This design was run with a modified .lib file in place of the original IHP SG13G2 PDK's. Gate delays, capacitances and power were changed (see the excerpt below), so these are not the results of the original IHP SG13G2. The PDK's .lef, .gds and wire RC files are unchanged.

**src/rtl/systolic_sequencer_2x2.sv**
```systemverilog
// -----------------------------------------------------------------------------
// systolic_sequencer_2x2
//
// Control FSM for the 2x2 weight/input systolic array. A job runs through:
//   IDLE/DONE --start--> LOAD --mem_ready--> [CLEAR] --> FEED x3 --> DRAIN --> DONE
//
// In LOAD it handshakes a memory load. CLEAR is skipped when the job was
// started with accumulate=1, which is used for K-tiling. FEED drives the skewed
// 3-step operand feed. DRAIN waits for the array pipeline to settle, and DONE
// flags c00..c11 as valid. The per-job transpose/activation flags are latched
// with start and held until the next start.
//
// All outputs are registered (Moore). Each transition writes the state
// register and the outputs of the target state in the same clock edge, so the
// outputs always describe the current state.
//
// Handshake: start is a level, sampled only on a rising edge while the state
// is IDLE or DONE; in any other state it is ignored and not queued. mem_ready
// is sampled only on a rising edge while in LOAD, and mem_req stays high for
// every LOAD cycle until that sample is 1. There is no timeout.
//
// Parameters
//   DRAIN_CYCLES  cycles after the last feed step before PE outputs are final (>=1)
//   CNT_W         step counter width, must hold max(2, DRAIN_CYCLES-1)
//
// Ports
//   clk, rst                  clock; asynchronous active-high reset
//   start                     job request
//   accumulate                with start: 1 = keep accumulators (skip CLEAR)
//   transpose_in              with start: transpose input operand
//   activation_in             with start: ReLU enable
//   mem_ready                 memory operands stable (LOAD only)
//   mem_req                   memory request, high only in LOAD
//   clear                     one-cycle accumulator clear
//   data_valid                array feed enable
//   a0_sel/a1_sel             row weight selects (2 = zero)
//   b0_sel/b1_sel             column input selects (2 = zero)
//   transpose, activation     latched job flags
//   busy                      high in LOAD, CLEAR, FEED, DRAIN
//   done                      high in DONE; results valid
// -----------------------------------------------------------------------------
module systolic_sequencer_2x2 #(
   parameter int DRAIN_CYCLES = 2,
   parameter int CNT_W        = 3
) (
   input  logic       clk,
   input  logic       rst,
   input  logic       start,
   input  logic       accumulate,
   input  logic       transpose_in,
   input  logic       activation_in,
   input  logic       mem_ready,
   output logic       mem_req,
   output logic       clear,
   output logic       data_valid,
   output logic [1:0] a0_sel,
   output logic [1:0] a1_sel,
   output logic [1:0] b0_sel,
   output logic [1:0] b1_sel,
   output logic       transpose,
   output logic       activation,
   output logic       busy,
   output logic       done
);

   typedef enum logic [2:0] {
      IDLE  = 3'd0,
      LOAD  = 3'd1,
      CLEAR = 3'd2,
      FEED  = 3'd3,
      DRAIN = 3'd4,
      DONE  = 3'd5
   } state_t;

   // Packed order of all four selects: {a0_sel, a1_sel, b0_sel, b1_sel}.
   localparam logic [7:0] SELS_ZERO = 8'b10_10_10_10;

   localparam logic [CNT_W-1:0] FEED_LAST  = CNT_W'(2);
   localparam logic [CNT_W-1:0] DRAIN_LAST = CNT_W'(DRAIN_CYCLES - 1);

   state_t           state;
   logic [CNT_W-1:0] cnt;
   logic             acc_job;   // latched accumulate for the running job

   // Skewed feed pattern. Row 1 and column 1 lag row 0 and column 0 by one
   // step, so each PE sees matching k-indices once the array's internal
   // pass-through registers have forwarded the operands.
   //   s=0: 0/2/0/2   s=1: 1/0/1/0   s=2: 2/1/2/1
   function automatic logic [7:0] feed_sels(input logic [CNT_W-1:0] step);
      logic [7:0] sels;
      case (step)
         CNT_W'(0): sels = 8'b00_10_00_10;
         CNT_W'(1): sels = 8'b01_00_01_00;
         default:   sels = 8'b10_01_10_01;
      endcase
      return sels;
   endfunction

   always_ff @(posedge clk or posedge rst) begin
      if (rst) begin
         state      <= IDLE;
         cnt        <= '0;
         acc_job    <= 1'b0;
         mem_req    <= 1'b0;
         clear      <= 1'b0;
         data_valid <= 1'b0;
         {a0_sel, a1_sel, b0_sel, b1_sel} <= SELS_ZERO;
         transpose  <= 1'b0;
         activation <= 1'b0;
         busy       <= 1'b0;
         done       <= 1'b0;
      end else begin
         // Single-cycle outputs fall back to idle values unless the target
         // state below drives them.
         clear      <= 1'b0;
         data_valid <= 1'b0;
         {a0_sel, a1_sel, b0_sel, b1_sel} <= SELS_ZERO;

         case (state)
            IDLE, DONE: begin
               if (start) begin
                  state      <= LOAD;
                  acc_job    <= accumulate;
                  transpose  <= transpose_in;
                  activation <= activation_in;
                  mem_req    <= 1'b1;
                  busy       <= 1'b1;
                  done       <= 1'b0;
               end
            end

            LOAD: begin
               if (mem_ready) begin
                  mem_req <= 1'b0;
                  if (acc_job) begin
                     state      <= FEED;
                     cnt        <= '0;
                     data_valid <= 1'b1;
                     {a0_sel, a1_sel, b0_sel, b1_sel} <= feed_sels(CNT_W'(0));
                  end else begin
                     state <= CLEAR;
                     clear <= 1'b1;
                  end
               end
            end

            CLEAR: begin
               state      <= FEED;
               cnt        <= '0;
               data_valid <= 1'b1;
               {a0_sel, a1_sel, b0_sel, b1_sel} <= feed_sels(CNT_W'(0));
            end

            FEED: begin
               if (cnt == FEED_LAST) begin
                  state <= DRAIN;
                  cnt   <= '0;
               end else begin
                  cnt        <= cnt + CNT_W'(1);
                  data_valid <= 1'b1;
                  {a0_sel, a1_sel, b0_sel, b1_sel} <= feed_sels(cnt + CNT_W'(1));
               end
            end

            DRAIN: begin
               if (cnt == DRAIN_LAST) begin
                  state <= DONE;
                  cnt   <= '0;
                  busy  <= 1'b0;
                  done  <= 1'b1;
               end else begin
                  cnt <= cnt + CNT_W'(1);
               end
            end

            default: begin
               state   <= IDLE;
               cnt     <= '0;
               mem_req <= 1'b0;
               busy    <= 1'b0;
               done    <= 1'b0;
            end
         endcase
      end
   end

   // Structural invariants of the output encoding.
   a_clear_xor_feed: assert property (@(posedge clk) disable iff (rst)
      !(clear && data_valid));
   a_mem_req_busy: assert property (@(posedge clk) disable iff (rst)
      mem_req |-> (busy && !clear && !data_valid));
   a_done_not_busy: assert property (@(posedge clk) disable iff (rst)
      !(done && busy));

endmodule

```
**config.mk**
```make
export PLATFORM = ihp-sg13g2
export DESIGN_NAME = systolic_sequencer_2x2
export DESIGN_NICKNAME = d
export VERILOG_FILES = /design/src/rtl/systolic_sequencer_2x2.sv
export SDC_FILE = /design/constraint.sdc
export NUM_CORES = 1
export LEC_CHECK = 0
export ABC_AREA = 1
export BUFFER_PORTS_ARGS = -buffer_cell sg13g2_buf_2
export CAP_MARGIN = 10
export CORE_MARGIN = 30
export CORE_UTILIZATION = 40
export CTS_CLUSTER_SIZE = 8
export DETAILED_ROUTE_END_ITERATION = 7
export LIB_FILES = /design/modified/sg13g2_stdcell_typ_1p20V_25C.lib
export SLEW_MARGIN = 10
export SYNTH_ARGS = -nofsm -noshare
export SYNTH_HDL_FRONTEND = slang
export SYNTH_SLANG_ARGS = --single-unit
```
**constraint.sdc**
```tcl
create_clock -name clk -period 2.4 [get_ports clk]
set_clock_uncertainty 0.15 [all_clocks]
set_input_delay 0.36 -clock clk [delete_from_list [all_inputs] [get_ports clk]]
set_output_delay 0.36 -clock clk [all_outputs]
set_load 0.01 [all_outputs]
```
**ihp-sg13g2_excerpts/config.mk**
```make
# Some lines of ihp-sg13g2/config.mk
# A value set with ?= is a default, which the design's own settings replace.
export DONT_USE_CELLS += \
sg13g2_lgcp_1 \
sg13g2_sighold \
sg13g2_slgcp_1 \
sg13g2_dfrbp_2
export CORE_MARGIN ?= 17.5
export PLACE_DENSITY ?= 0.65
export MIN_ROUTING_LAYER    ?= Metal2
export MAX_ROUTING_LAYER    ?= Metal5
```
**ihp-sg13g2_excerpts/tech.lef**
```lef
# Some lines of ihp-sg13g2/lef/sg13g2_tech.lef
LAYER Metal2
  TYPE ROUTING ;
  DIRECTION VERTICAL ;
  PITCH 0.48 ;
  WIDTH 0.20 ;
END Metal2
LAYER Metal3
  TYPE ROUTING ;
  DIRECTION HORIZONTAL ;
  PITCH 0.42 ;
  WIDTH 0.20 ;
END Metal3
LAYER Metal4
  TYPE ROUTING ;
  DIRECTION VERTICAL ;
  PITCH 0.48 ;
  WIDTH 0.20 ;
END Metal4
LAYER Metal5
  TYPE ROUTING ;
  DIRECTION HORIZONTAL ;
  PITCH 0.42 ;
  WIDTH 0.20 ;
END Metal5
# Some lines of ihp-sg13g2/lef/sg13g2_stdcell.lef
SITE CoreSite
  CLASS CORE ;
  SIZE 0.48 BY 3.78 ;
END CoreSite
```
**ihp-sg13g2_excerpts/setRC.tcl**
```tcl
# Some lines of ihp-sg13g2/setRC.tcl
# kohm/um and pF/um, for estimates until the routed wires are extracted.
set_layer_rc -layer Metal2 -resistance 2.53519E-03 -capacitance 1.69121E-04
set_layer_rc -layer Metal3 -resistance 1.54329E-03 -capacitance 1.82832E-04
set_layer_rc -layer Metal4 -resistance 6.31424E-04 -capacitance 1.66454E-04
set_layer_rc -layer Metal5 -resistance 6.84051E-04 -capacitance 8.57431E-05
set_wire_rc -signal -resistance 2.07259E-03 -capacitance 1.73072E-04
set_wire_rc -clock -resistance 2.48603E-03 -capacitance 1.44812E-04
```
**ihp-sg13g2_excerpts/modified/cells.lib**
```liberty
/* modified .lib (not the original values) */
/* An excerpt, not the whole library; the values are the modified ones that the flow read. It holds,
   for a selection of cell families, the type with the most total area after synthesis of run 1.
   Some cells of the worst setup path after synthesis of run 1 are included. Some of that path's
   arcs have their delay table, with only the index points near the path's slews and loads. Where
   several tables fit an arc's edges, the slowest sets its delay; tables that set no delay on this
   path are left out. Further tables are examples, with their first few index points only.
   Everything else is left out. */
/* /design/modified/sg13g2_stdcell_typ_1p20V_25C.lib (modified) */
library (sg13g2_stdcell_typ_1p20V_25C) {
  delay_model : table_lookup;
  capacitive_load_unit (1,pf);
  leakage_power_unit : "1pW";
  time_unit : "1ns";
  voltage_unit : "1V";
  nom_voltage : 1.2;
  power_lut_template (POWER_7x7ds1) {
    variable_1 : input_transition_time;
    variable_2 : total_output_net_capacitance;
  }
  lu_table_template (TIMING_DELAY_7x7ds1) {
    variable_1 : input_net_transition;
    variable_2 : total_output_net_capacitance;
  }
  power_lut_template (passive_POWER_7x1ds1) {
    variable_1 : input_transition_time;
  }
  cell (sg13g2_a21oi_1) {
    area : 9.072;
    cell_leakage_power : 202.624;
    pin (Y) {
      direction : "output";
      function : "!((A1*A2)+B1)";
      timing () {
        related_pin : "B1";
        timing_sense : negative_unate;
        timing_type : combinational;
        when : "(A1 * !A2)";
        cell_rise (TIMING_DELAY_7x7ds1) {
          index_1 ("0.0186, 0.0966, 0.174");
          index_2 ("0.001, 0.0234, 0.039");
          values ( \
            "0.0584124, 0.234804, 0.354367", \
            "0.0943459, 0.281317, 0.401207", \
            "0.116243, 0.325674, 0.446815" \
          );
        }
      }
    }
    pin (A1) {
      direction : "input";
      capacitance : 0.00367698;
    }
    pin (A2) {
      direction : "input";
      capacitance : 0.00372038;
    }
    pin (B1) {
      direction : "input";
      capacitance : 0.00351151;
    }
  }
  cell (sg13g2_buf_1) {
    area : 7.2576;
    cell_leakage_power : 178.714;
    pin (X) {
      direction : "output";
      function : "A";
      timing () {
        related_pin : "A";
        timing_sense : positive_unate;
        timing_type : combinational;
        cell_rise (TIMING_DELAY_7x7ds1) {
          index_1 ("0.0186, 0.0966, 0.174");
          index_2 ("0.001, 0.0234, 0.039");
          values ( \
            "0.052683, 0.122234, 0.168424", \
            "0.0879528, 0.158182, 0.204448", \
            "0.110015, 0.181026, 0.227204" \
          );
        }
      }
    }
    pin (A) {
      direction : "input";
      capacitance : 0.002535;
    }
  }
  cell (sg13g2_dfrbpq_1) {
    area : 48.9888;
    cell_leakage_power : 765.774;
    pin (Q) {
      direction : "output";
      function : "IQ";
      timing () {
        related_pin : "CLK";
        timing_sense : non_unate;
        timing_type : rising_edge;
        cell_rise (TIMING_DELAY_7x7ds1) {
          index_1 ("0.0186, 0.0966");
          index_2 ("0.001, 0.0234, 0.039");
          values ( \
            "0.135991, 0.192754, 0.230439", \
            "0.168678, 0.225941, 0.263727" \
          );
        }
      }
    }
    pin (CLK) {
      direction : "input";
      capacitance : 0.00351749;
      internal_power () {
        rise_power (passive_POWER_7x1ds1) {
          index_1 ("0.0186, 0.0966, 0.174");
          values ( \
            "0.0143608, 0.0138587, 0.013893" \
          );
        }
      }
    }
    pin (D) {
      direction : "input";
      capacitance : 0.00180292;
    }
    pin (RESET_B) {
      direction : "input";
      capacitance : 0.00646006;
    }
    ff (IQ,IQN) {
      clear : "RESET_B'";
      clocked_on : "CLK";
      next_state : "D";
    }
  }
  cell (sg13g2_inv_1) {
    area : 5.4432;
    cell_leakage_power : 143.017;
    pin (Y) {
      direction : "output";
      function : "!(A)";
      timing () {
        related_pin : "A";
        timing_sense : negative_unate;
        timing_type : combinational;
        cell_fall (TIMING_DELAY_7x7ds1) {
          index_1 ("0.0186, 0.0966");
          index_2 ("0.001, 0.0234");
          values ( \
            "0.0210768, 0.0764771", \
            "0.0420653, 0.124921" \
          );
        }
      }
      internal_power () {
        related_pin : "A";
        rise_power (POWER_7x7ds1) {
          index_1 ("0.0186, 0.0966, 0.174");
          index_2 ("0.001, 0.0234, 0.039");
          values ( \
            "0.00182204, 0.00234304, 0.00233587", \
            "0.0018215, 0.00205302, 0.00214501", \
            "0.00204168, 0.00198618, 0.00204175" \
          );
        }
      }
    }
    pin (A) {
      direction : "input";
      capacitance : 0.0028101;
    }
  }
  cell (sg13g2_mux2_1) {
    area : 18.144;
    cell_leakage_power : 381.825;
    pin (X) {
      direction : "output";
      function : "(!S*A0)+(S*A1)";
      timing () {
        related_pin : "A0";
        timing_sense : positive_unate;
        timing_type : combinational;
        cell_rise (TIMING_DELAY_7x7ds1) {
          index_1 ("0.0186, 0.0966");
          index_2 ("0.001, 0.0234, 0.039");
          values ( \
            "0.0816506, 0.154637, 0.200513", \
            "0.118354, 0.191684, 0.23766" \
          );
        }
      }
    }
    pin (A0) {
      direction : "input";
      capacitance : 0.00261372;
    }
    pin (A1) {
      direction : "input";
      capacitance : 0.00271153;
    }
    pin (S) {
      direction : "input";
      capacitance : 0.00474729;
    }
  }
  cell (sg13g2_nand2_1) {
    area : 7.2576;
    cell_leakage_power : 147.867;
    pin (Y) {
      direction : "output";
      function : "!(A*B)";
      timing () {
        related_pin : "A";
        timing_sense : negative_unate;
        timing_type : combinational;
        cell_fall (TIMING_DELAY_7x7ds1) {
          index_1 ("0.0186, 0.0966");
          index_2 ("0.001, 0.0234, 0.039");
          values ( \
            "0.0352747, 0.145246, 0.219823", \
            "0.0619295, 0.193751, 0.269307" \
          );
        }
      }
      timing () {
        related_pin : "B";
        timing_sense : negative_unate;
        timing_type : combinational;
        cell_rise (TIMING_DELAY_7x7ds1) {
          index_1 ("0.0186, 0.0966, 0.174");
          index_2 ("0.001, 0.0234");
          values ( \
            "0.0309805, 0.105577", \
            "0.0611168, 0.156163", \
            "0.0771473, 0.196677" \
          );
        }
      }
    }
    pin (A) {
      direction : "input";
      capacitance : 0.00271277;
    }
    pin (B) {
      direction : "input";
      capacitance : 0.00279943;
    }
  }
  cell (sg13g2_nor2_1) {
    area : 7.2576;
    cell_leakage_power : 204.821;
    pin (Y) {
      direction : "output";
      function : "!(A+B)";
      timing () {
        related_pin : "B";
        timing_sense : negative_unate;
        timing_type : combinational;
        cell_rise (TIMING_DELAY_7x7ds1) {
          index_1 ("0.0186, 0.0966");
          index_2 ("0.001, 0.0234");
          values ( \
            "0.034026, 0.161169", \
            "0.0559856, 0.19506" \
          );
        }
        cell_fall (TIMING_DELAY_7x7ds1) {
          index_1 ("0.0186, 0.0966");
          index_2 ("0.001, 0.0234, 0.039");
          values ( \
            "0.0210612, 0.070791, 0.103883", \
            "0.0414686, 0.11499, 0.150903" \
          );
        }
      }
      internal_power () {
        related_pin : "B";
        rise_power (POWER_7x7ds1) {
          index_1 ("0.0186, 0.0966, 0.174");
          index_2 ("0.001, 0.0234");
          values ( \
            "0.00236173, 0.00280347", \
            "0.00227354, 0.00253567", \
            "0.00243646, 0.00251228" \
          );
        }
      }
    }
    pin (A) {
      direction : "input";
      capacitance : 0.00273661;
    }
    pin (B) {
      direction : "input";
      capacitance : 0.00262715;
    }
  }
  cell (sg13g2_xnor2_1) {
    area : 14.5152;
    cell_leakage_power : 301.889;
    pin (Y) {
      direction : "output";
      function : "!(A^B)";
      timing () {
        related_pin : "A";
        timing_sense : non_unate;
        timing_type : combinational;
        cell_rise (TIMING_DELAY_7x7ds1) {
          index_1 ("0.0186, 0.0966, 0.174");
          index_2 ("0.001, 0.0234");
          values ( \
            "0.0538521, 0.184551", \
            "0.0811184, 0.216397", \
            "0.0980567, 0.243903" \
          );
        }
      }
    }
    pin (A) {
      direction : "input";
      capacitance : 0.00567801;
    }
    pin (B) {
      direction : "input";
      capacitance : 0.00513919;
    }
  }
}
```
# results with the modified .lib
; ---- Cells and area after synthesis of run 1, for the excerpt's cell types
[synth_cell_usage]
columns = cell_type, n, total_area_um2
row1 = dfrbpq_1, 18, 881.8
row2 = nor2_1, 16, 116.1
row3 = inv_1, 17, 92.5
row4 = nand2_1, 11, 79.8
row5 = mux2_1, 3, 54.4
row6 = buf_1, 4, 29.0
row7 = a21oi_1, 3, 27.2
row8 = xnor2_1, 1, 14.5
row9 = types not in the excerpt (13), 41, 448.2
row10 = all cells, 114, 1743.6

; ---- Cell delays on the worst setup path before layout of run 1
; Ideal clock, no wire load.
[synth_path_start]
path_type = input to register
port_arrival_ns = 0.3600
[synth_arcs]
columns = cell_type, arc, edge_in_out, input_slew_ns, fanout, load_cap_pF, arc_delay_ns
row1 = nand2_1, A -> Y, rise -> fall, 0.0000, 2, 0.0048, 0.0465
row2 = nand2_1, B -> Y, fall -> rise, 0.0493, 2, 0.0054, 0.0592
row3 = nor2_1, B -> Y, rise -> fall, 0.0482, 1, 0.0026, 0.0329
row4 = nor2_1, B -> Y, fall -> rise, 0.0404, 3, 0.0081, 0.0814
row5 = nor2_1, B -> Y, rise -> fall, 0.0841, 1, 0.0034, 0.0457
row6 = a21oi_1, B1 -> Y, fall -> rise, 0.0297, 1, 0.0029, 0.0783
row7 = inv_1, A -> Y, rise -> fall, 0.0707, 1, 0.0018, 0.0378
[synth_path_end]
arrival_time_ns = 0.7419
t_required_ns = 2.1464
path_slack_ns = 1.4044

# results with the modified .lib
==> results of run 1 <==
[registers in the layout, summed over array words and instances, names as in the netlist]
signal	flops
state	3
clear	1
a0_sel	2
transpose	1
busy	1
acc_job	1
a1_sel	2
data_valid	1
cnt	3
done	1
activation	1
mem_req	1
[Yosys cell counts]
master     n  area share
xor2_1     1      0.0083
inv_8      1       0.010
nand2_1   11       0.046
nor2b_1    6       0.031
a21oi_1    3       0.016
dfrbpq_1  18        0.51
inv_4      1      0.0062
nor3_1     8       0.042
nor2b_2    5       0.036
xnor2_1    1      0.0083
nand2_2    3       0.019
mux2_1     3       0.031
nand2b_1   1      0.0052
nor2_2     6       0.037
a21oi_2    1      0.0083
inv_2      1      0.0042
nand3_1    4       0.021
buf_1      4       0.017
nor2_1    16       0.067
inv_1     17       0.053
nor3_2     3       0.028
[worst min path at each step]
stage,slack [ns],endpoint,cells after the start
final,0.14,clear$_DFF_PP0_,1
after global routing,0.15,clear$_DFF_PP0_,3
after CTS,0.14,clear$_DFF_PP0_,1
after detailed placement,0.12,clear$_DFF_PP0_,1
after global placement,0.13,clear$_DFF_PP0_,1
after floorplan,0.08,clear$_DFF_PP0_,1
[worst max-delay path, stage by stage, from the launching register on]
cell and delay, ns:
dfrbpq_1 0.27, inv_8 0.06, nand3_1 0.10, nor2_2 0.06, nor2_2 0.10, nor2b_2 0.15, nor2b_2 0.04, nor2_1 0.06
[cells in the final DEF, fill, tap and decap left out]
cell | synthesis | routed
nand2_1 | 11 | 11
buf_4 | 0 | 2
nand2_2 | 3 | 3
buf_2 | 0 | 26
nor2_1 | 16 | 16
inv_4 | 1 | 1
nor2b_2 | 5 | 5
inv_8 | 1 | 1
nor2_2 | 6 | 6
nand2b_1 | 1 | 1
xnor2_1 | 1 | 1
nor3_1 | 8 | 8
xor2_1 | 1 | 1
nor3_2 | 3 | 3
a21oi_1 | 3 | 3
nor2b_1 | 6 | 6
inv_1 | 17 | 17
dfrbpq_1 | 18 | 18
mux2_1 | 3 | 3
nand3_1 | 4 | 4
inv_2 | 1 | 1
a21oi_2 | 1 | 1
buf_1 | 4 | 2
[cells by family after synthesis]
family / after synthesis
AO/OA/AOI/OAI: 4
XOR/XNOR: 2
buffers and inverters: 24
flip-flops: 18
multiplexers: 3
AND/OR/NAND/NOR: 63
[per-layer routing]
| layer | global-route usage | up-vias | wire length (µm) |
|---|---|---|---|
| Metal1 | - | 409 | - |
| Metal2 | 0.0727 | 312 | 1780 |
| Metal5 | 0 | - | 0 |
| Metal3 | 0.0473 | 4 | 1350 |
| Metal4 | 0 | 0 | 28 |
[cell type report]
type	count	share of cell area
clock buffers	7	0.0373
inverters	20	0.0646
multi-input cells	72	0.353
flip-flops and latches	18	0.442
repair buffers	23	0.103
[per-stage QoR]
stage	power, mW	instance area [µm²]	setup slack (ns)
floorplan	1.18	1740	1.30
global placement	1.34	1920	1.22
detailed placement	1.35	1920	1.20
CTS	1.55	1990	1.30
global route	1.62	1990	1.21
finish	1.54	1990	1.32
[power groups by stage]
stage / clock [mW] / sequential (mW) / combinational (mW)
2_1_floorplan: 0 / 0.816 / 0.362
3_3_place_gp: 0 / 0.816 / 0.522
3_5_place_dp: 0 / 0.820 / 0.531
4_1_cts: 0.203 / 0.810 / 0.532
5_1_grt: 0.216 / 0.819 / 0.588
6_report: 0.200 / 0.808 / 0.528
==> results.md, run 1 <==
- The run finished with clean final reports.
- The worst-case register-to-register setup slack is 1.32 ns.
- The synthesized netlist contains 21 unique library cells.
- The final max-slew violation count was 0.
- Of the synthesized area, sequential elements account for 0.506.
- The setup TNS is 0 ns.
- The critical path starts at state[2]$_DFFE_PP0P_.
- Compared with the post-synthesis result, the final layout area differs by 14.4%.
- The tree built by TritonCTS fans out to 18 sinks.
- Of the cells placed in the final design, the portion with a size suffix greater than 1 is 0.350.
- The required time reported for the critical path endpoint is between 2 and 2.5 ns.
- Of the total power, the clock network draws 0.130.
- The power density over the cells is about 770 nW/µm².
- The average via count per standard cell is between 5 and 6.
- The initial detailed-routing violation count is 22.
- The number of max-fanout violations in the final report is 0.
- The number of cells on the worst reg-to-reg path is 7.
- Counting tap cells, the placed design contains a total of 133 instances.
- The routed via count is 725.
- The number of antenna diodes in the final layout is 0.
- Averaged over all synthesized cells, the footprint is 15.3 µm².
- The initial antenna violation count is 0.
- For the worst-skew pair, the clock arrives at the later sink with an insertion delay of roughly 0.22 ns.
- The post-synthesis mux area share is 0.0312.
- The die outline width is 126 µm.
- The worst hold slack after final layout is 0.137 ns.
- The critical-path maximum fanout is 7.
- For this configuration, the core starts out at a cell density of 0.413.
- The count of unresolved DRC violations after routing is 0.
- The complex-gate fraction of the synthesized area is 0.0239.
- The routed wirelength normalized by instance count is 22.6 µm.
- For this run, the number of standard cells in the final layout without fillers is between 100 and 150.
- For this run, the share of the core covered by cells in the final layout is 0.472.
- The clock slew at the register clock pins of the worst setup and hold paths is 0.07 ns.
- The tightest min-delay check is of the reg2reg type.
- The number of fill cells in the layout is 267.
- The net switching share of the total power is 0.256.
- Summing every instance area after synthesis gives 1740 µm².
- Routability-driven placement finished with a final weighted congestion of 0.529.
- STA classifies the critical path endpoint as a register.
- Counting along the longest clock path gives a buffer depth of 2.
- The switching power is 0.394 mW.
- The hold violation total from the final report came to 0.
- Counting every instance in the synthesized netlist gives 114.
- The number of search-and-repair iterations in the first detailed-routing pass is 4.
- The die is 126 µm tall.
- The startpoint kind of the worst setup timing path is a register.
- The total wire length is 3160 µm.
- The worst flop-to-flop path endpoint is state[2]$_DFFE_PP0P_.
- The share of total power dissipated in combinational logic is 0.344.
- Setup violations remaining at the end of the flow were counted as 0.
- After synthesis the netlist holds a flip-flop and latch count of 18.
- The type of the worst setup path is reg2reg.
- The inserted tap cell count is 0.
- Of the total power, registers draw 0.526.
- Input and output buffers added on the ports amount to 21.
- Cell internal power was estimated by the tool at 1.14 mW.
- In this run the most critical hold path is launched from acc_job$_DFFE_PP0P_.
- STA puts the critical path data arrival time at roughly 1.0 ns.
- The core region is around 4200 µm².
- For this design the static power due to leakage is 260 nW.
- The final layout contains 147 nets.
- Max-cap violations in this run came to 0.
- 22 I/O pins were placed.
- The total nets after synthesis is 121.
- The post-CTS setup buffer count is 0.
- The pin slew with the least headroom to its limit is 0.279 ns.
- The footprint of the flip-flops and latches is 882 µm².
- The synthesis warning total is 1.
- The fmax is around 930 MHz.
- Setup repair after global routing left no endpoint under its margin.
- The remaining antenna violation count is 0.
- The largest family of logic cells by synthesized area is simple AND/OR/NAND/NOR gates.
- TritonCTS built the clock tree.
- The H-tree generated during clock tree synthesis spans 2 levels.
- The number of global-route vias before repair is approximately 800.
- The pin count of the biggest net entering global routing is 9.
- The clock root buffer master is buf_2.
- The final critical-path share of the clock period is 0.449.
- The total global routing overflow is 0.
- The die footprint is 15900 µm².
- The XOR/XNOR share of the synthesized area is 0.0166.
- In this run the worst setup path terminates at state[2]$_DFFE_PP0P_.
- The worst voltage drop across the vdd grid is roughly 0.0027 V.
- The initialized floorplan defines 17 standard-cell rows.
- Once the clock tree was built, the resizer swapped 0 gates to a different size.
- The global-route total usage across every layer is 0.0293.
- The remaining max-slew budget at the tightest pin is 0.889.
- The number of buffers inserted for hold repair after clock tree synthesis is 0.
- The first global-routing pass estimated 4920 µm of wire.
- Subtracting the final worst setup slack from the clock period gives about 1.1 ns.
- Clock tree synthesis inserted a total of 5 buffers.
- The estimated wirelength of the detail-placed design is roughly 2600 µm.
- Of the total synthesized cell area, the portion taken by AND, OR, NAND and NOR gates is 0.332.
- The startpoint identified for the worst register-to-register timing path is state[2]$_DFFE_PP0P_.
- The area taken by multi-input logic gates is about 700 µm².
Power figures use the tool's default switching activity.
==> inputs of run 2 (changes only) <==
==> constraint.sdc (replaced) <==
create_clock -name clk -period 0.9 [get_ports clk]
set_clock_uncertainty 0.15 [all_clocks]
set_input_delay 0.135 -clock clk [delete_from_list [all_inputs] [get_ports clk]]
set_output_delay 0.135 -clock clk [all_outputs]
set_load 0.01 [all_outputs]
# results with the modified .lib
==> results.md, run 2 (synthesis results as in run 1) <==
- The run finished, with violations left.
- The checks that failed: setup timing.
- In the routed layout, each cell is associated on average with a via count of ~5.
- The worst setup margin is -0.120 ns.
- The number of inserted diodes is 0.
- The number of fill cells in the layout is roughly 260.
- The row count is 17.
- The critical-path maximum fanout is 5.
- Of the total power, the clock network draws 0.122.
- 22 I/O pins were placed.
- The number of global-route vias before repair came to slightly above 900.
- The global placement routability congestion is around 0.53.
- The global-route total usage across every layer is 0.0329.
- Wire segments on Metal3 add up to 1480 µm in the final route.
- Setup violations remaining at the end of the flow were counted as 18.
- Based on the critical path, the design can be clocked at up to 981 MHz.
- Dividing the detail-routed wire length by the instance count gives 21.1 µm.
- The first global-routing pass estimated 5660 µm of wire.
- The remaining max-slew budget at the tightest pin is 0.909.
- Power spread over the standard cell area amounts to between 1500 and 2000 nW/µm².
- The startpoint kind of the worst setup timing path is a register.
- Of the total power, registers draw 0.457.
- The count of unresolved DRC violations after routing is 0.
- The worst path in the final design needs a cycle of 1.02 ns, including I/O delays and setup.
- In this run the power spent charging and discharging nets is 1.23 mW.
- The clock net sink count is 18.
- The detailed-routing wirelength on Metal2 is approximately 2100 µm.
- In the finished design, the share of the clock period the worst path needs comes to 1.13.
- The synthesis-to-layout area growth is 37.3%.
- The routed length on Metal4 is ~66 µm.
- Setup repair after global routing could not meet its margin everywhere.
- The CTS tree is done.
- The leading cell type in the layout, fill and taps excluded is buf_2.
- The largest registers in the layout are cnt x3, state x3.
- The routed via count is approximately 860.
- The worst voltage drop across the vdd grid is 0.0111 V.
- Summing all placed instances gives a cell area of between 2000 and 2500 µm².
- Summed over all nets, the half-perimeter wirelength after detailed placement is 2700 µm.
- The CTS buffer count is 5.
- The pin slew with the least headroom to its limit is 0.228 ns.
- The number of search-and-repair iterations in the first detailed-routing pass is 4.
- The number of placed instances with taps included is 153.
- Cell internal power was estimated by the tool at 3.44 mW.
- The clock root buffer master is buf_2.
- STA puts the critical path data arrival time at 1.00 ns.
- The leakage power total is 221 nW.
- The number of max-fanout violations in the final report came to 0.
- The number of levels in the clock H-tree is 2.
- The nature of the critical path endpoint is a register.
- The final cell count without fillers is 174.
- The initial detailed-routing violation count is 29.
- The library cells used most frequently in the layout, excluding fill and tap cells, are 30 x buf_2, 27 x buf_1, 14 x inv_1, 14 x dfrbpq_1, 13 x nor2_1.
- The floorplan step defined a die boundary enclosing 15900 µm².
- The initial antenna violation count came to 0.
- Measured along the x axis, the die boundary spans 126 µm.
- After clock tree synthesis, the clock-pin slew on the worst setup and hold paths is approximately 0.08 ns.
- After routing the design area is 2390 µm².
- The proportion of power drawn by combinational gates is 0.420.
- The net count reported at finish is 180.
- The design received a total of 0 well taps at floorplan.
- Clock latency on the worst-skew pair, taken at its later pin, is ~0.22 ns.
- The total global routing overflow is 0.
- Of the cells placed in the final design, the portion with a size suffix greater than 1 is 0.431.
- By startpoint and endpoint, the worst setup path is classified as reg2reg.
- The total of buffers placed on input and output ports is 21.
- The routed design has 3670 µm of wire.
- The hold violation total from the final report is 0.
- The final max-slew violation count is 0.
- The longest clock path from root to sink contains 2 buffers.
- The initial core utilization is 0.413.
- The min-delay analysis places its worst path in the category in2async.
- The pin count of the biggest net entering global routing is 9.
- The die height is 126 µm.
- The net switching share of the total power is 0.264.
- The core area is 4230 µm².
- The required time reported for the critical path endpoint is 0.88 ns.
- The count of nets left with antenna violations once routing finished came out at 0.
- Across the run, the number of max-cap violations was 0.
==> run 2: worst max-delay path, stage by stage, from the launching register on <==
cell	delay, ns
dfrbpq_2	0.22
inv_8	0.04
nand3_1	0.14
nor2_2	0.13
nor2_2	0.07
nor2b_2	0.10
nor2b_2	0.05
nor2_1	0.03
==> run 2: routing by layer <==
layer	GRT usage	vias up	share of wire
Metal1	-	478	-
Metal2	0.0884	368	0.58
Metal3	0.0477	12	0.40
Metal4	0	0	0.018
Metal5	0	-	0
==> run 2: power groups by stage <==
stage / combinational (mW) / clock [mW] / sequential (mW)
after global routing: 2.15 / 0.612 / 2.16
final: 1.97 / 0.571 / 2.14
after detailed placement: 1.65 / 0 / 2.16
after floorplan: 0.965 / 0 / 2.19
after CTS: 1.82 / 0.579 / 2.13
after global placement: 1.62 / 0 / 2.16
==> run 2: path summary, 6_finish.rpt <==
path / start / endpoint / slack [ns] / cells past startpoint
hold reg to reg: activation$_DFFE_PP0P_ / activation$_DFFE_PP0P_ / 0.16 / 1
setup reg to reg: state[2]$_DFFE_PP0P_ / state[2]$_DFFE_PP0P_ / -0.12 / 7
setup / recovery: state[2]$_DFFE_PP0P_ / state[2]$_DFFE_PP0P_ / -0.12 / 7
hold / removal: rst / activation$_DFFE_PP0P_ / 0.03 / 2
min in group clk: start / mem_req$_DFFE_PP0P_ / 0.03 / 3
max in group asynchronous: rst / done$_DFFE_PP0P_ / 0.34 / 3
==> run 2: area by class of cell <==
cell class | count | area (µm²) | area share
flip-flops and latches | 18 | 889 | 0.371
inverters | 20 | 138 | 0.0576
clock buffers | 8 | 81.6 | 0.0341
repair buffers | 56 | 504 | 0.211
multi-input cells | 72 | 780 | 0.326
==> run 2: repair_timing <==
action / in CTS / in global routing
resized for setup: 8 / 15
endpoints found under the hold margin: 4 / 0
endpoints found under the setup margin: 16 / 18
hold buffers: 4 / 0
pin swaps: 10 / 5
setup buffers: 6 / 4
==> run 2: stage by stage <==
step	worst slack (ns)	util	power, mW	hold WS [ns]	setup TNS, ns
after floorplan	-0.0207	-	3.15	0.0752	-0.0557
after global placement	-0.0927	0.490	3.78	0.137	-0.645
after detailed placement	-0.0923	0.490	3.81	0.141	-0.728
after CTS	-0.0985	0.544	4.53	0.0241	-1.13
after global routing	-0.191	0.566	4.92	0.0200	-2.50
final	-0.120	0.566	4.68	0.0265	-1.38
==> inputs of run 3 (changes only) <==
--- a/config.mk
+++ b/config.mk
@@ -13,6 +13,7 @@
 export CTS_CLUSTER_SIZE = 8
 export DETAILED_ROUTE_END_ITERATION = 7
 export LIB_FILES = /design/modified/sg13g2_stdcell_typ_1p20V_25C.lib
+export MAX_ROUTING_LAYER = Metal4
 export SLEW_MARGIN = 10
 export SYNTH_ARGS = -nofsm -noshare
 export SYNTH_HDL_FRONTEND = slang
# results with the modified .lib
==> results.md, run 3 (synthesis results as in run 1) <==
- The run finished, with violations left.
- The checks that failed: setup timing.
- The required time reported for the critical path endpoint is 0.88 ns.
- The number of global-route vias before repair was 931.
- The count of unresolved DRC violations after routing is 0.
- The tree built by TritonCTS fans out to 18 sinks.
- The leakage power total is 221 nW.
- The global placement routability congestion is between 0.6 and 0.7.
- IR analysis of the VDD net gives a maximum drop of 0.0111 V.
- For this block, the via count after detailed routing is 864.
- The clock slew at the register clock pins of the worst setup and hold paths is 0.08 ns.
- The source of the worst register-to-register timing path is state[2]$_DFFE_PP0P_.
- Data arrives at the worst endpoint at between 1 and 1.5 ns.
- The H-tree was split into 2 levels.
- The setup path with the least slack is of type reg2reg.
- Summing all multi-input logic gate instances after layout gives 780 µm².
- Of the available clock period, the critical path in the final layout requires 1.14.
- Entering global routing, the biggest net connects 9 pins.
- The inserted tap cell count is 0.
- From left edge to right edge, the die measures ~130 µm.
- The routed wirelength normalized by instance count is 21.2 µm.
- At the later pin of the worst-skew pair, clock insertion delay measures 0.22 ns.
- STA classifies the critical path endpoint as a register.
- TritonCTS built the clock tree.
- In this run the worst path has a maximum fanout of 5.
- The estimated wirelength of the detail-placed design is 2700 µm.
- The area growth from synthesis to layout is 37.3%.
- The final max-slew violation count came to 0.
- The tool flagged a number of max-cap violations equal to 0.
- The worst register-to-register path has a setup slack of -0.12 ns.
- The row count is 17.
- For this run, the total global-route usage over all layers was measured as 0.0454.
- The hold violation total from the final report is 0.
- The number of max-fanout violations in the final report is 0.
- The die footprint is approximately 16000 µm².
- The CTS buffer count is 5.
- The total global routing overflow is 0.
- Across all setup checks in the final design, the least slack found is -0.123 ns.
- Before antenna repair, the detailed router went through 4 iterations.
- The number of placed instances with taps included is ~150.
- The initial core utilization is 0.413.
- For the worst flop-to-flop path, the logic depth is 7.
- The net count reported at finish is 180.
- The die height is 126 µm.
- For the pin with the worst max-slew slack, the measured transition is 0.219 ns.
- In this run the critical register-to-register path is captured at state[2]$_DFFE_PP0P_.
- No sink is reached through more buffers than the 2 on the longest clock path.
- In the routed layout, each cell is associated on average with a via count of 4.97.
- The remaining max-slew budget at the tightest pin is 0.913.
- The initial antenna violation count is 0.
- The library cell used most frequently in the layout, excluding fill and tap cells, is buf_2.
- The remaining antenna violation count is 0.
- The worst hold path belongs to the class in2async.
- The total power draw is 4.68 mW.
- The setup-violating endpoint count in the final report is 18.
- In the layout the commonest cells are 30 x buf_2, 27 x buf_1, 14 x inv_1, 14 x dfrbpq_1, 13 x nor2_1.
- The footprint of the flip-flops and latches is 889 µm².
- The largest registers in the layout are cnt x3, state x3.
- The first global-routing pass estimated 5670 µm of wire.
- The initial detailed-routing violation count is 34.
- The timing startpoint of the critical path is state[2]$_DFFE_PP0P_.
- The startpoint kind of the worst setup timing path is a register.
- The final critical delay including setup and external delays is between 1 and 1.5 ns.
- The number of fill cells in the layout is 261.
- The I/O pin count is 22.
- The total wire length is between 3000 and 4000 µm.
- The finished layout holds about 170 standard cells, fillers aside.
- In this run the power density over the cells is 1950 nW/µm².
- In this run the standard cell core region covers 4230 µm².
- The fraction of final layout cells with drive strength greater than 1 is 0.431.
- Setup repair after global routing could not meet its margin everywhere.
- The total of buffers placed on input and output ports is 21.
- Static timing analysis puts the maximum clock frequency at 977 MHz.
- The repair_antennas step left the layout with diodes totalling 0.
- The clock root buffer master is buf_2.
==> run 3: timing repair <==
item | CTS | global route
hold buffers | 4 | 0
pin swaps | 10 | 5
endpoints found under the setup margin | 16 | 18
gates cloned | 0 | 0
endpoints found under the hold margin | 4 | 0
gates resized for setup | 8 | 15
setup buffers | 6 | 4
==> run 3: final cells by class <==
type                    count  area share
multi-input cells          72       0.326
clock buffers               8      0.0341
flip-flops and latches     18       0.371
repair buffers             56       0.211
inverters                  20      0.0576
==> run 3: power breakdown <==
group / internal, mW / switching (mW)
logic: 1.09 / 0.871
registers: 2.00 / 0.142
clock network: 0.352 / 0.219
==> run 3: critical path, stage by stage, from the launching register on <==
cell and delay, ns:
dfrbpq_2 0.22, inv_8 0.04, nand3_1 0.14, nor2_2 0.13, nor2_2 0.08, nor2b_2 0.10
nor2b_2 0.05, nor2_1 0.03
==> run 3: metrics by stage <==
stage               setup WS (ns)  setup TNS [ns]  instance area (µm²)   util  hold slack [ns]
floorplan                 -0.0207         -0.0557                 1750      -           0.0752
global placement          -0.0927          -0.645                 2070  0.490            0.137
detailed placement        -0.0923          -0.728                 2070  0.490            0.141
CTS                       -0.0985           -1.13                 2300  0.544           0.0241
global route               -0.191           -2.50                 2390  0.566           0.0201
finish                     -0.123           -1.42                 2390  0.566           0.0288
==> run 3: how the worst max path moves through the flow <==
stage	end	slack, ns	depth (start not counted)
after global placement	cnt[1]$_DFFE_PP0P_	-0.09	7
after CTS	transpose$_DFFE_PP0P_	-0.1	5
final	state[2]$_DFFE_PP0P_	-0.12	7
after detailed placement	state[0]$_DFFE_PP0P_	-0.09	7
after global routing	state[2]$_DFFE_PP0P_	-0.19	7
after floorplan	state[2]$_DFFE_PP0P_	-0.02	7
==> run 3: layer usage <==
metal / global-route usage / vias up / wire [µm] / part of all wire
Metal4: 0.000292 / 0 / 82 / 0.022
Metal2: 0.0870 / 367 / 2110 / 0.57
Metal1: - / 478 / - / -
Metal5: - / - / 0 / 0
Metal3: 0.0482 / 19 / 1490 / 0.40
